--- src/rtl/sum_squares_seq.sv ---
// Sequential sum-of-squares accumulator: K unsigned W-bit samples are squared and summed into an
// N-bit result that saturates at 2^N-1, with a sticky saturation flag and a result-valid strobe.
module sum_squares_seq #(
    parameter int W = 4,
    parameter int K = 4,
    parameter int N = 8
) (
    input  logic         clk,
    input  logic         rst,
    input  logic         start,
    input  logic         in_valid,
    input  logic [W-1:0] in_data,
    output logic         in_ready,
    output logic [N-1:0] O,
    output logic         sat,
    output logic         ready
);

    localparam int CW = (K > 1) ? $clog2(K) : 1;
    // The adder is one bit wider than the larger of the accumulator and the square, so no carry is lost
    localparam int SW = ((2 * W > N) ? 2 * W : N) + 1;

    typedef enum logic [1:0] {
        IDLE  = 2'b00,
        CLEAR = 2'b01,
        ACC   = 2'b10,
        DONE  = 2'b11
    } state_t;

    state_t          state_q;
    logic [N-1:0]    acc_q;
    logic            sat_int_q;
    logic [CW-1:0]   count_q;

    logic [2*W-1:0]  din_ext;
    logic [2*W-1:0]  sq;
    logic [SW-1:0]   sum_d;
    logic            ovf_d;
    logic [N-1:0]    acc_d;

    always_comb begin
        din_ext  = {{W{1'b0}}, in_data};
        sq       = din_ext * din_ext;
        sum_d    = SW'(acc_q) + SW'(sq);
        ovf_d    = |sum_d[SW-1:N];
        acc_d    = ovf_d ? '1 : sum_d[N-1:0];
        in_ready = (state_q == ACC);
    end

    always_ff @(posedge clk) begin
        if (rst) begin
            state_q   <= IDLE;
            acc_q     <= '0;
            sat_int_q <= 1'b0;
            count_q   <= '0;
            O         <= '0;
            sat       <= 1'b0;
            ready     <= 1'b0;
        end else begin
            case (state_q)
                IDLE: begin
                    if (start) state_q <= CLEAR;
                end
                CLEAR: begin
                    ready     <= 1'b0;
                    acc_q     <= '0;
                    sat_int_q <= 1'b0;
                    count_q   <= '0;
                    state_q   <= ACC;
                end
                ACC: begin
                    if (in_valid) begin
                        acc_q     <= acc_d;
                        sat_int_q <= sat_int_q | ovf_d;
                        count_q   <= count_q + CW'(1);
                        if (count_q == CW'(K - 1)) state_q <= DONE;
                    end
                end
                DONE: begin
                    O       <= acc_q;
                    sat     <= sat_int_q;
                    ready   <= 1'b1;
                    state_q <= IDLE;
                end
                default: state_q <= IDLE;
            endcase
        end
    end

endmodule

--- config.mk ---
export PLATFORM = ihp-sg13g2
export DESIGN_NAME = sum_squares_seq
export DESIGN_NICKNAME = d
export VERILOG_FILES = /design/src/rtl/sum_squares_seq.sv
export SDC_FILE = /design/constraint.sdc
export NUM_CORES = 1
export LEC_CHECK = 0
export BUFFER_PORTS_ARGS = -buffer_cell sg13g2_buf_2
export CAP_MARGIN = 10
export CORE_MARGIN = 24
export CORE_UTILIZATION = 50
export CTS_CLUSTER_DIAMETER = 150
export DETAILED_ROUTE_END_ITERATION = 10
export GPL_TIMING_DRIVEN = 1
export PLACE_DENSITY_LB_ADDON = 0.08
export SLEW_MARGIN = 30
export SYNTH_ARGS = -nofsm -noshare
export SYNTH_HDL_FRONTEND = slang
export SYNTH_SLANG_ARGS = --single-unit
--- constraint.sdc ---
create_clock -name clk -period 2.5 [get_ports clk]
set_input_delay 0.25 -clock clk [delete_from_list [all_inputs] [get_ports clk]]
set_output_delay 0.25 -clock clk [all_outputs]
set_load 0.01 [all_outputs]
# Word level (Yosys, flattened, before mapping)
# Index checks and enable logic that the tools add are counted.
# op_classes
addsub	2
multipliers	1
n_div	0
magnitude_cmp	0
n_eq_ne	7
n_shift	0
muxes	12
bitwise_logic	1
reduce_logical	5
# op_table
cell	n
$mux W8	2
$pmux W8 S2	1
$add A8 B8 Y9	1
$mul A4 B4 Y8	1
$mux W2	4
$pmux W2 S4	1
$eq A2 B2 Y1 const B	3
$ne A2 B2 Y1 const B	2
$pmux W1 S2	2
$pmux W2 S2	1
$reduce_bool A2 Y1	2
$reduce_and A3 Y1	1
$add A2 B1 Y2 const B	1
$eq A2 B1 Y1 const B	1
$logic_not A2 Y1	1
$ne A2 B1 Y1 const B	1
$reduce_and A2 Y1	1
$mux W1	1
$or A1 B1 Y1	1
# word_totals
register_bits	23
latch_bits	0
ramBits	0
rom_bits	0
elab_cells	35
memories	0

# Longest topological paths before layout
# Gate-level depths: netlist of run 1.
# depth
ltp_word	5
mapped_depth	9
mapped_depth_nobuf	7

# Worst setup path before layout of run 1
# Ideal clock, no wire load.
# synth_path
path_type	input port to flip-flop
from	input in_data[1]
to	register acc_q[0]
setup_time_ps	138
t_arrival_ps	1328
slack_ps	1034
stages	8
path_cell_list	buf_8 -> xor2_1 -> a221oi_1 -> or4_1 -> a221oi_1 -> nand3_1 -> and2_2 -> a221oi_1
# synth_via
elab_chain_cells	5
# synth_lines
item	line	rtl
start, declared	12	input logic [W-1:0] in_data,
$mul A4 B4 Y8	43	sq = din_ext * din_ext;
$add A8 B8 Y9	44	sum_d = SW'(acc_q) + SW'(sq);
$mux W8	46	acc_d = ovf_d ? '1 : sum_d[N-1:0];
$mux W8	72	if (in_valid) begin
$pmux W8 S2	60	case (state_q)
end signal, assigned	53	acc_q <= '0;
end signal, assigned	66	acc_q <= '0;
end signal, assigned	73	acc_q <= acc_d;
end, declared	31	logic [N-1:0] acc_q;
# Every way passes these cells. The select of a mux whose other input is x is not followed.
# A chain may end at the register's enable or synchronous reset.

# Worst setup path after layout of run 1
# layout_path
from	input in_data[1]
to	register acc_q[2]
# Same word-level chain as after synthesis.

==> results.txt, run 1 <==
* Status: finished clean
- In this run the static leakage power is 162 nW.
- Detailed routing placed a total of 88 um of wire on Metal4.
* RSZ-0062 raised after global routing: false
- Of the total power, the share spent switching nets is 0.182.
- In the synthesized netlist, the number of instances is 247.
* Vias after detailed routing: 1712
- Area delta synth->final: 11.1%
- The startpoint identified for the worst hold timing path is start.
- Number of maximum-capacitance violations: 0
- Data arrives at the worst endpoint at 1740 ps.
- Portion of total power attributed to the clock network: 0.201
- Pin count of the biggest net entering global routing: 9
* Antenna violations before repair: 0
* Total standard cell area after synthesis: 3250 sq um
- For this run, the number of Yosys warnings is 1.
* Pre-CTS worst setup slack: 597 ps
- Total routed wire length on the Metal2 layer: 3.16 mm
- Internal power comes to 0.613 mW.
- Total gr overflow: 0
- Count of final setup violators: 0
- Top-Level Pins: 19
- After synthesis, the cell types taking the most area are dfrbpq_1 (35%), a21oi_1 (9.8%), nand2_1 (8.5%).
- Number of max-fanout violations in the final report: 0
* Count of hold-fix buffers inserted at cts: 0
- The number of pins with negative max-slew slack in the final report came to 0.
* Cell taking the most area after synthesis: dfrbpq_1
- Before antenna repair, the detailed router went through 4 iterations.
- Sw power: 0.137 mW
* Root buffer cell: buf_4
- The library cell used most frequently in the layout, excluding fill and tap cells, is nand2_1.
* Resized cells post-CTS: 0
- Slew at the pin with the worst max-slew slack: 270 ps
- Critical Setup Path Class: input port to flop
- At the end of the flow, the number of nets in the layout was 304.
- Of the available clock period, the critical path in the final layout requires 0.676.
- Derived from the worst setup path, the maximum achievable clock frequency is 592 MHz.
* Number of inserted diodes: 0
- Total detailed-routing wirelength: 5.85 mm
- After clock tree synthesis, the clock-pin slew on the worst setup and hold paths is 40 ps.
- The synthesized netlist contains 32 unique library cells.
- Across every metal layer, demand over resource in global routing totals 0.0519.
- No sink is reached through more buffers than the 2 on the longest clock path.
* Detail-routed net length per standard cell: 19.8 um
- Count of buffers inserted at the top-level ports: 18
* CTS tree: done
- Hold Violations, Final: 0
- Syn Area/Cell: 13.1 sq um
- Time the final worst path needs with I/O delays and setup: 1690 ps
* Highest-count cells in the layout ignoring fill and taps: nand2_1 (38), a21oi_1 (35), dfrbpq_1 (23), tiehi (23), buf_1 (20)
* Number of buffers created by CTS: 5
* Clock skew: 2.37 ps
- Num Clock Sinks: 23
- Critical-path maximum fanout: 8
- After clock tree synthesis, the setup repair step added 0 buffers.
* Initial Util: 0.536
- In this run, placement finished with an instance count of 289.
- Across the VDD grid, the largest voltage drop is 0.00255 V.
- Share of cells above drive strength 1: 0.0949
- Flip-flop and latch count after synthesis: 23
- After detailed routing, the number of remaining DRC violations is 0.
- Die Ht: 129 um
* Combinational power share: 0.121
- For this floorplan the total number of well-tap instances is 0.
- Power spread over the standard cell area amounts to 208 nW/um^2.
- STA puts the critical path data required time at 2550 ps.
- Metal3 layer wire length in the routed design: 2.60 mm
* Top cell type's share of synthesized area: 0.347
* Total power draw: 0.750 mW
- Standard-cell rows: 20
- Final non-filler cell total: 295
* Tightest slew margin relative to the limit: 0.892
* CTS HTree Levels: 2
- Antenna violation net count after detailed routing: 0
* Worst reg2reg startpoint: acc_q[3]$_SDFFE_PP0P_
- The first global-routing pass estimated 9.94 mm of wire.
* Worst path setup slack after routing: 810 ps
* Start point of the critical path: in_data[1]
- In the routed layout, each cell is associated on average with a via count of 5.80.
- Sequential fraction of the synthesis area: 0.347
- Critical path endpoint category: flop
* Area of the die: 16500 sq um
- Die span in x: 129 um
- Most instantiated flip-flop cell in the synthesis netlist: dfrbpq_1
* Violation count after the first detailed-route iteration: 134
- Clock Latency Late Sink: 190 ps
- The congestion estimate from routability-driven global placement came to 0.446.
- Worst hold-check path type: input port to flop
- The worst setup path is launched from an input port.
- Sum of negative setup slack: 0 ps
- The via count of the first global-routing pass was 1791.
- The core region is 6060 sq um.
* Portion of total power attributed to sequential cells: 0.678
- Once detailed placement completed, the half-perimeter wirelength came to 4.78 mm.
## registers in the layout, indices dropped and copies added, names as in the netlist
| register | cells |
|---|---|
| acc_q | 8 |
| O | 8 |
| count_q | 2 |
| sat_int_q | 1 |
| state_q | 2 |
| ready | 1 |
| sat | 1 |
## synthesized netlist by cell type (2+ instances only)
master	number
a22oi_1	6
nor3_1	5
buf_2	3
and2_1	13
nand3b_1	4
nand2b_1	10
buf_1	12
nand2_1	38
nand4_1	2
inv_1	10
or4_1	2
dfrbpq_1	23
or2_1	5
a221oi_1	14
buf_8	3
a21o_1	3
a21oi_1	35
nand3_1	5
nor2b_1	7
xnor2_1	5
nor2_1	16
o21ai_1	16
## routing by layer
layer | global-route usage | up-vias | part of all wire
Metal1 | - | 950 | -
Metal2 | 0.125 | 734 | 0.54
Metal5 | 0 | - | 0
Metal4 | 0 | 0 | 0.015
Metal3 | 0.0868 | 28 | 0.44
## stage by stage
stage / utilization / instance area, sq um / hold WS, ps
CTS: 0.595 / 3610 / 219
floorplan: - / 3410 / 273
detailed placement: 0.582 / 3530 / 289
finish: 0.595 / 3610 / 226
global placement: 0.582 / 3530 / 289
global route: 0.595 / 3610 / 214
## worst max-delay path, stage by stage
cell and delay [ps]:
buf_2 60, buf_1 150, buf_1 180, buf_1 160
inv_1 100, nor2_1 70, a221oi_1 80, a221oi_1 270
nand3_1 150, and2_2 150, a221oi_1 130
## power by group through the flow
| stage | Sequential [mW] | Combinational, mW | Clock, mW |
|---|---|---|---|
| floorplan | 0.513 | 0.0739 | 0 |
| global placement | 0.515 | 0.0894 | 0 |
| detailed placement | 0.515 | 0.0895 | 0 |
| CTS | 0.508 | 0.0899 | 0.157 |
| global route | 0.509 | 0.103 | 0.173 |
| finish | 0.509 | 0.0910 | 0.151 |
## final timing paths
kind,slack [ps],end,depth (start not counted)
max,810,acc_q[2]$_SDFFE_PP0P_,11
min,230,state_q[0]$_SDFFE_PP0P_,3
max reg2reg,880,acc_q[2]$_SDFFE_PP0P_,8
min reg2reg,300,O[6]$_SDFFE_PP0P_,2
## cells by family (layout without fill, tap and decap cells)
family | Yosys count | after routing | share of synthesized area
mux | 1 | 1 | 0.00559
compound gates | 74 | 74 | 0.237
buf+inv | 28 | 54 | 0.0738
xor+xnor | 6 | 6 | 0.0268
flops | 23 | 23 | 0.347
other cells | 1 | 23 | 0.00224
simple gates | 114 | 114 | 0.307
## cell type report
cell class / instances / area [sq um]
clock inverter: 1 / 5.44
sequential: 23 / 1130
tie: 23 / 167
fill: 365 / 2450
inverter: 10 / 54.4
timing repair buffer: 38 / 308
multi-input combinational: 195 / 1870
clock buffer: 5 / 72.6
Power figures use the tool's default switching activity.
==> inputs of run 2 (changes only) <==
Settings changed: ABC_AREA set to 1.
Clock period 2.5 ns to 1.6 ns, I/O delays scaled along.
==> run 2 against run 1 <==
Effect of this change: synthesized cell count decreased by 28%; non-clock buffer count decreased by 15; die area decreased by 15%; first-iteration DRC count decreased by 40%; clock skew increased by 3.7 ps; largest cell class unchanged; largest power group unchanged.
==> results.txt, run 2 <==
- Critical-path maximum fanout: 8
- Drc violations: 0
- Time the final worst path needs with I/O delays and setup: 1490 ps
* Post-detailed-placement half-perimeter wirelength: 3.48 mm
- The number of pins with negative max-slew slack in the final report came to 0.
- Die span in x: 118 um
- The tree is rooted in a buf_4.
* Die Ht: 118 um
- Across the VDD grid, the largest voltage drop is 0.00284 V.
- Most common library cell in the layout ignoring fill and taps: nand2_1
- Maximum buffer depth of the clock tree: 2
* Worst reg2reg startpoint: acc_q[0]$_SDFFE_PP0P_
- Number of max-fanout violations in the final report: 0
- The share of the Yosys chip area taken by registers is 0.456.
* Initial Util: 0.549
* Cell mode on critical path: nand2_2
- The clock net in this run drives a total of 23 sinks.
* Sum of negative setup slack: 0 ps
- Vias after detailed routing: 1141
- After detailed routing, the Metal3 layer carries 1.73 mm of wire.
* CP Cell Sequence: nand2_2 > nor2_2 > nor2b_2 > a21oi_2 > o21ai_1 > nand2_1 > nand2_2 > nand2_2 > nand3_1 > nand2_2 > nand2_1 > nand2_1 > a21oi_2
* FF-to-FF End: acc_q[0]$_SDFFE_PP0P_
* Tightest slew margin relative to the limit: 0.897
* Cell taking the most area after synthesis: dfrbpq_1
- The flow ran to the end, and the final reports show no timing, DRC or antenna violations.
- Static timing analysis puts the maximum clock frequency at 673 MHz.
- # Post-CTS Setup Buffers: 0
- Before antenna repair, the detailed router went through 4 iterations.
* Critical Path AT: 1550 ps
- By area, the combinational part of the netlist is dominated by simple AND/OR/NAND/NOR gates.
- Synth area leaders: dfrbpq_1 (46%), nand2_1 (11%), o21ai_1 (5.9%)
- For this floorplan the total number of well-tap instances is 0.
- In the finished design, the share of the clock period the worst path needs comes to 0.929.
- Via density per instance: 5.09
- The portion of synthesized area spent on multiplexers is 0.
- Total detailed-routing wirelength: 4.19 mm
* Syn Area/Cell: 14.0 sq um
- HP Start: rst
* XOR/XNOR share of the synthesized area: 0.0646
- The largest registers in the layout are O: 8 flops, acc_q: 8 flops.
- For the pin with the worst max-slew slack, the measured transition is 258 ps.
* Number of inserted diodes: 0
- Clock skew: 6.07 ps
* Global-route wire length before repair: 6.96 mm
- Antenna violation net count after detailed routing: 0
* Critical Setup Path Class: flop to flop
* Number of global-route vias before repair: 1145
- Detail-routed net length per standard cell: 18.7 um
- Total gr overflow: 0
- Required time at the worst-slack endpoint: 1660 ps
- Along the worst hold path, the cell count comes to 2.
- In this run the power density over the cells is 424 nW/um^2.
* Flip-flop and latch count after synthesis: 23
* Area of the placeable core: 4500 sq um
* Routability cong.: 0.492
- CTS built an H-tree with a depth of 2.
* Count of final setup violators: 0
- Count of mapped cells out of synthesis: 177
- Post-synthesis share of cell area spent on and, or, nand and nor gates: 0.247
* Standard-cell rows: 17
* Slowest cell delay on critical path: 260 ps
- Wire segments on Metal4 add up to 74 um in the final route.
- The number of clock buffers added by TritonCTS is 5.
- Total Routing Usage GR: 0.0444
- Highest-count cells in the layout ignoring fill and taps: nand2_1 (39), dfrbpq_1 (23), tiehi (23), inv_1 (23), buf_2 (18)
- After the first detailed-routing iteration, the DRC count stood at 81.
- The fraction of the mapped netlist area in compound gates was 0.166.
- Pin count of the biggest net entering global routing: 9
- Count of buffers inserted at the top-level ports: 18
- RSZ-0062 raised after global routing: false
* Top cell type's share of synthesized area: 0.456
- Hold is met by 129 ps.
* Antenna violations before repair: 0
- Once the clock tree was built, the resizer swapped 0 gates to a different size.
- Area of the die: 14000 sq um
- TritonCTS built the clock tree.
- Number of warning messages in the yosys log: 1
- After clock tree synthesis, the clock-pin slew on the worst setup and hold paths is 40 ps.
- The min-delay analysis places its worst path in the category input port to flop.
- Count of hold-fix buffers inserted at cts: 0
* Total standard cell area after synthesis: 2470 sq um
- Leakage Power: 112 nW
- Max-cap violations in this run came to 0.
- Most instantiated flip-flop cell in the synthesis netlist: dfrbpq_1
* Category of the worst setup path launch point: flop
- Hold Violations, Final: 0
* Hold-critical path endpoint: state_q[0]$_SDFFE_PP0P_
- Ranked by instance count, the synthesized netlist is headed by nand2_1 (39), dfrbpq_1 (23), inv_1 (22).
* Number of filler cells placed in the layout: 249
- Clock latency on the worst-skew pair, taken at its later pin, is 190 ps.
* Share of cells above drive strength 1: 0.183
* Total routed wire length on the Metal2 layer: 2.39 mm
- The slowest stage of the critical path belongs to the cell dfrbpq_1.
* Area delta synth->final: 16.4%
* Top-Level Pins: 19
- For this run, the share of the core covered by cells in the final layout is 0.639.
- Final Net Count: 233
- The setup check on the worst reg-to-reg path leaves a slack of 110 ps.
- The number of cells on the worst reg-to-reg path is 13.
- Cell with the most instances after synthesis: nand2_1
- Critical path endpoint category: flop
- The number of different library cells used by synthesis comes to 22.
[run 2: cell count changes after synthesis, moves of 6 or more]
cell,delta
a21oi_1,-20
a21oi_2,+8
a221oi_1,-14
a22oi_1,-6
and2_1,-12
buf_1,-9
inv_1,+12
nand2b_1,-9
nor2_1,-6
[run 2: cell type report]
| type | count | area, sq um | share of cell area |
|---|---|---|---|
| timing repair buffer | 23 | 200 | 0.0694 |
| multi-input combinational | 126 | 1180 | 0.410 |
| tie | 23 | 167 | 0.0580 |
| clock buffer | 5 | 72.6 | 0.0252 |
| sequential | 23 | 1130 | 0.392 |
| clock inverter | 1 | 5.44 | 0.00189 |
| inverter | 23 | 127 | 0.0441 |
[run 2: through the flow]
step                      total power, mW  std cells  area, sq um  worst slack [ps]
after floorplan                     0.941        199         2630               343
after global routing                 1.28        224         2880              2.64
after CTS                            1.23        224         2880               118
final                                1.22        224         2880               114
after detailed placement            0.992        218         2800              91.9
after global placement              0.987        218         2800               185
[run 2: worst max-delay path: cells and delay by family (launching register included)]
| family | cells | cell delay, ps |
|---|---|---|
| simple gates | 10 | 800 |
| compound gates | 3 | 300 |
| flops | 1 | 260 |
[run 2: kinds of logic (layout without fill, tap and decap cells)]
group                  after synthesis  count (layout)
buffers and inverters               27              52
AO/OA/AOI/OAI                       40              40
flip-flops                          23              23
other                                1              23
AND/OR/NAND/NOR                     75              75
XOR/XNOR                            11              11
[run 2: worst max-delay path by stage]
stage / start / endpoint / cells after the start
2_1_floorplan: acc_q[0]$_SDFFE_PP0P_ / acc_q[0]$_SDFFE_PP0P_ / 13
3_3_place_gp: in_data[2] / acc_q[4]$_SDFFE_PP0P_ / 15
3_5_place_dp: in_data[0] / acc_q[0]$_SDFFE_PP0P_ / 16
4_1_cts: acc_q[0]$_SDFFE_PP0P_ / acc_q[5]$_SDFFE_PP0P_ / 13
5_1_grt: acc_q[2]$_SDFFE_PP0P_ / acc_q[2]$_SDFFE_PP0P_ / 14
6_report: acc_q[0]$_SDFFE_PP0P_ / acc_q[0]$_SDFFE_PP0P_ / 13
[run 2: routing by layer]
layer,vias to the layer above,share of wire,global-route usage
Metal5,-,0,0
Metal4,0,0.018,0
Metal3,16,0.41,0.0689
Metal2,469,0.57,0.114
Metal1,656,-,-
[run 2: report_power, final]
part | switching (mW) | internal, mW | total, mW
registers | 0.0141 | 0.817 | 0.831
clock network | 0.120 | 0.117 | 0.237
logic | 0.0942 | 0.0567 | 0.151
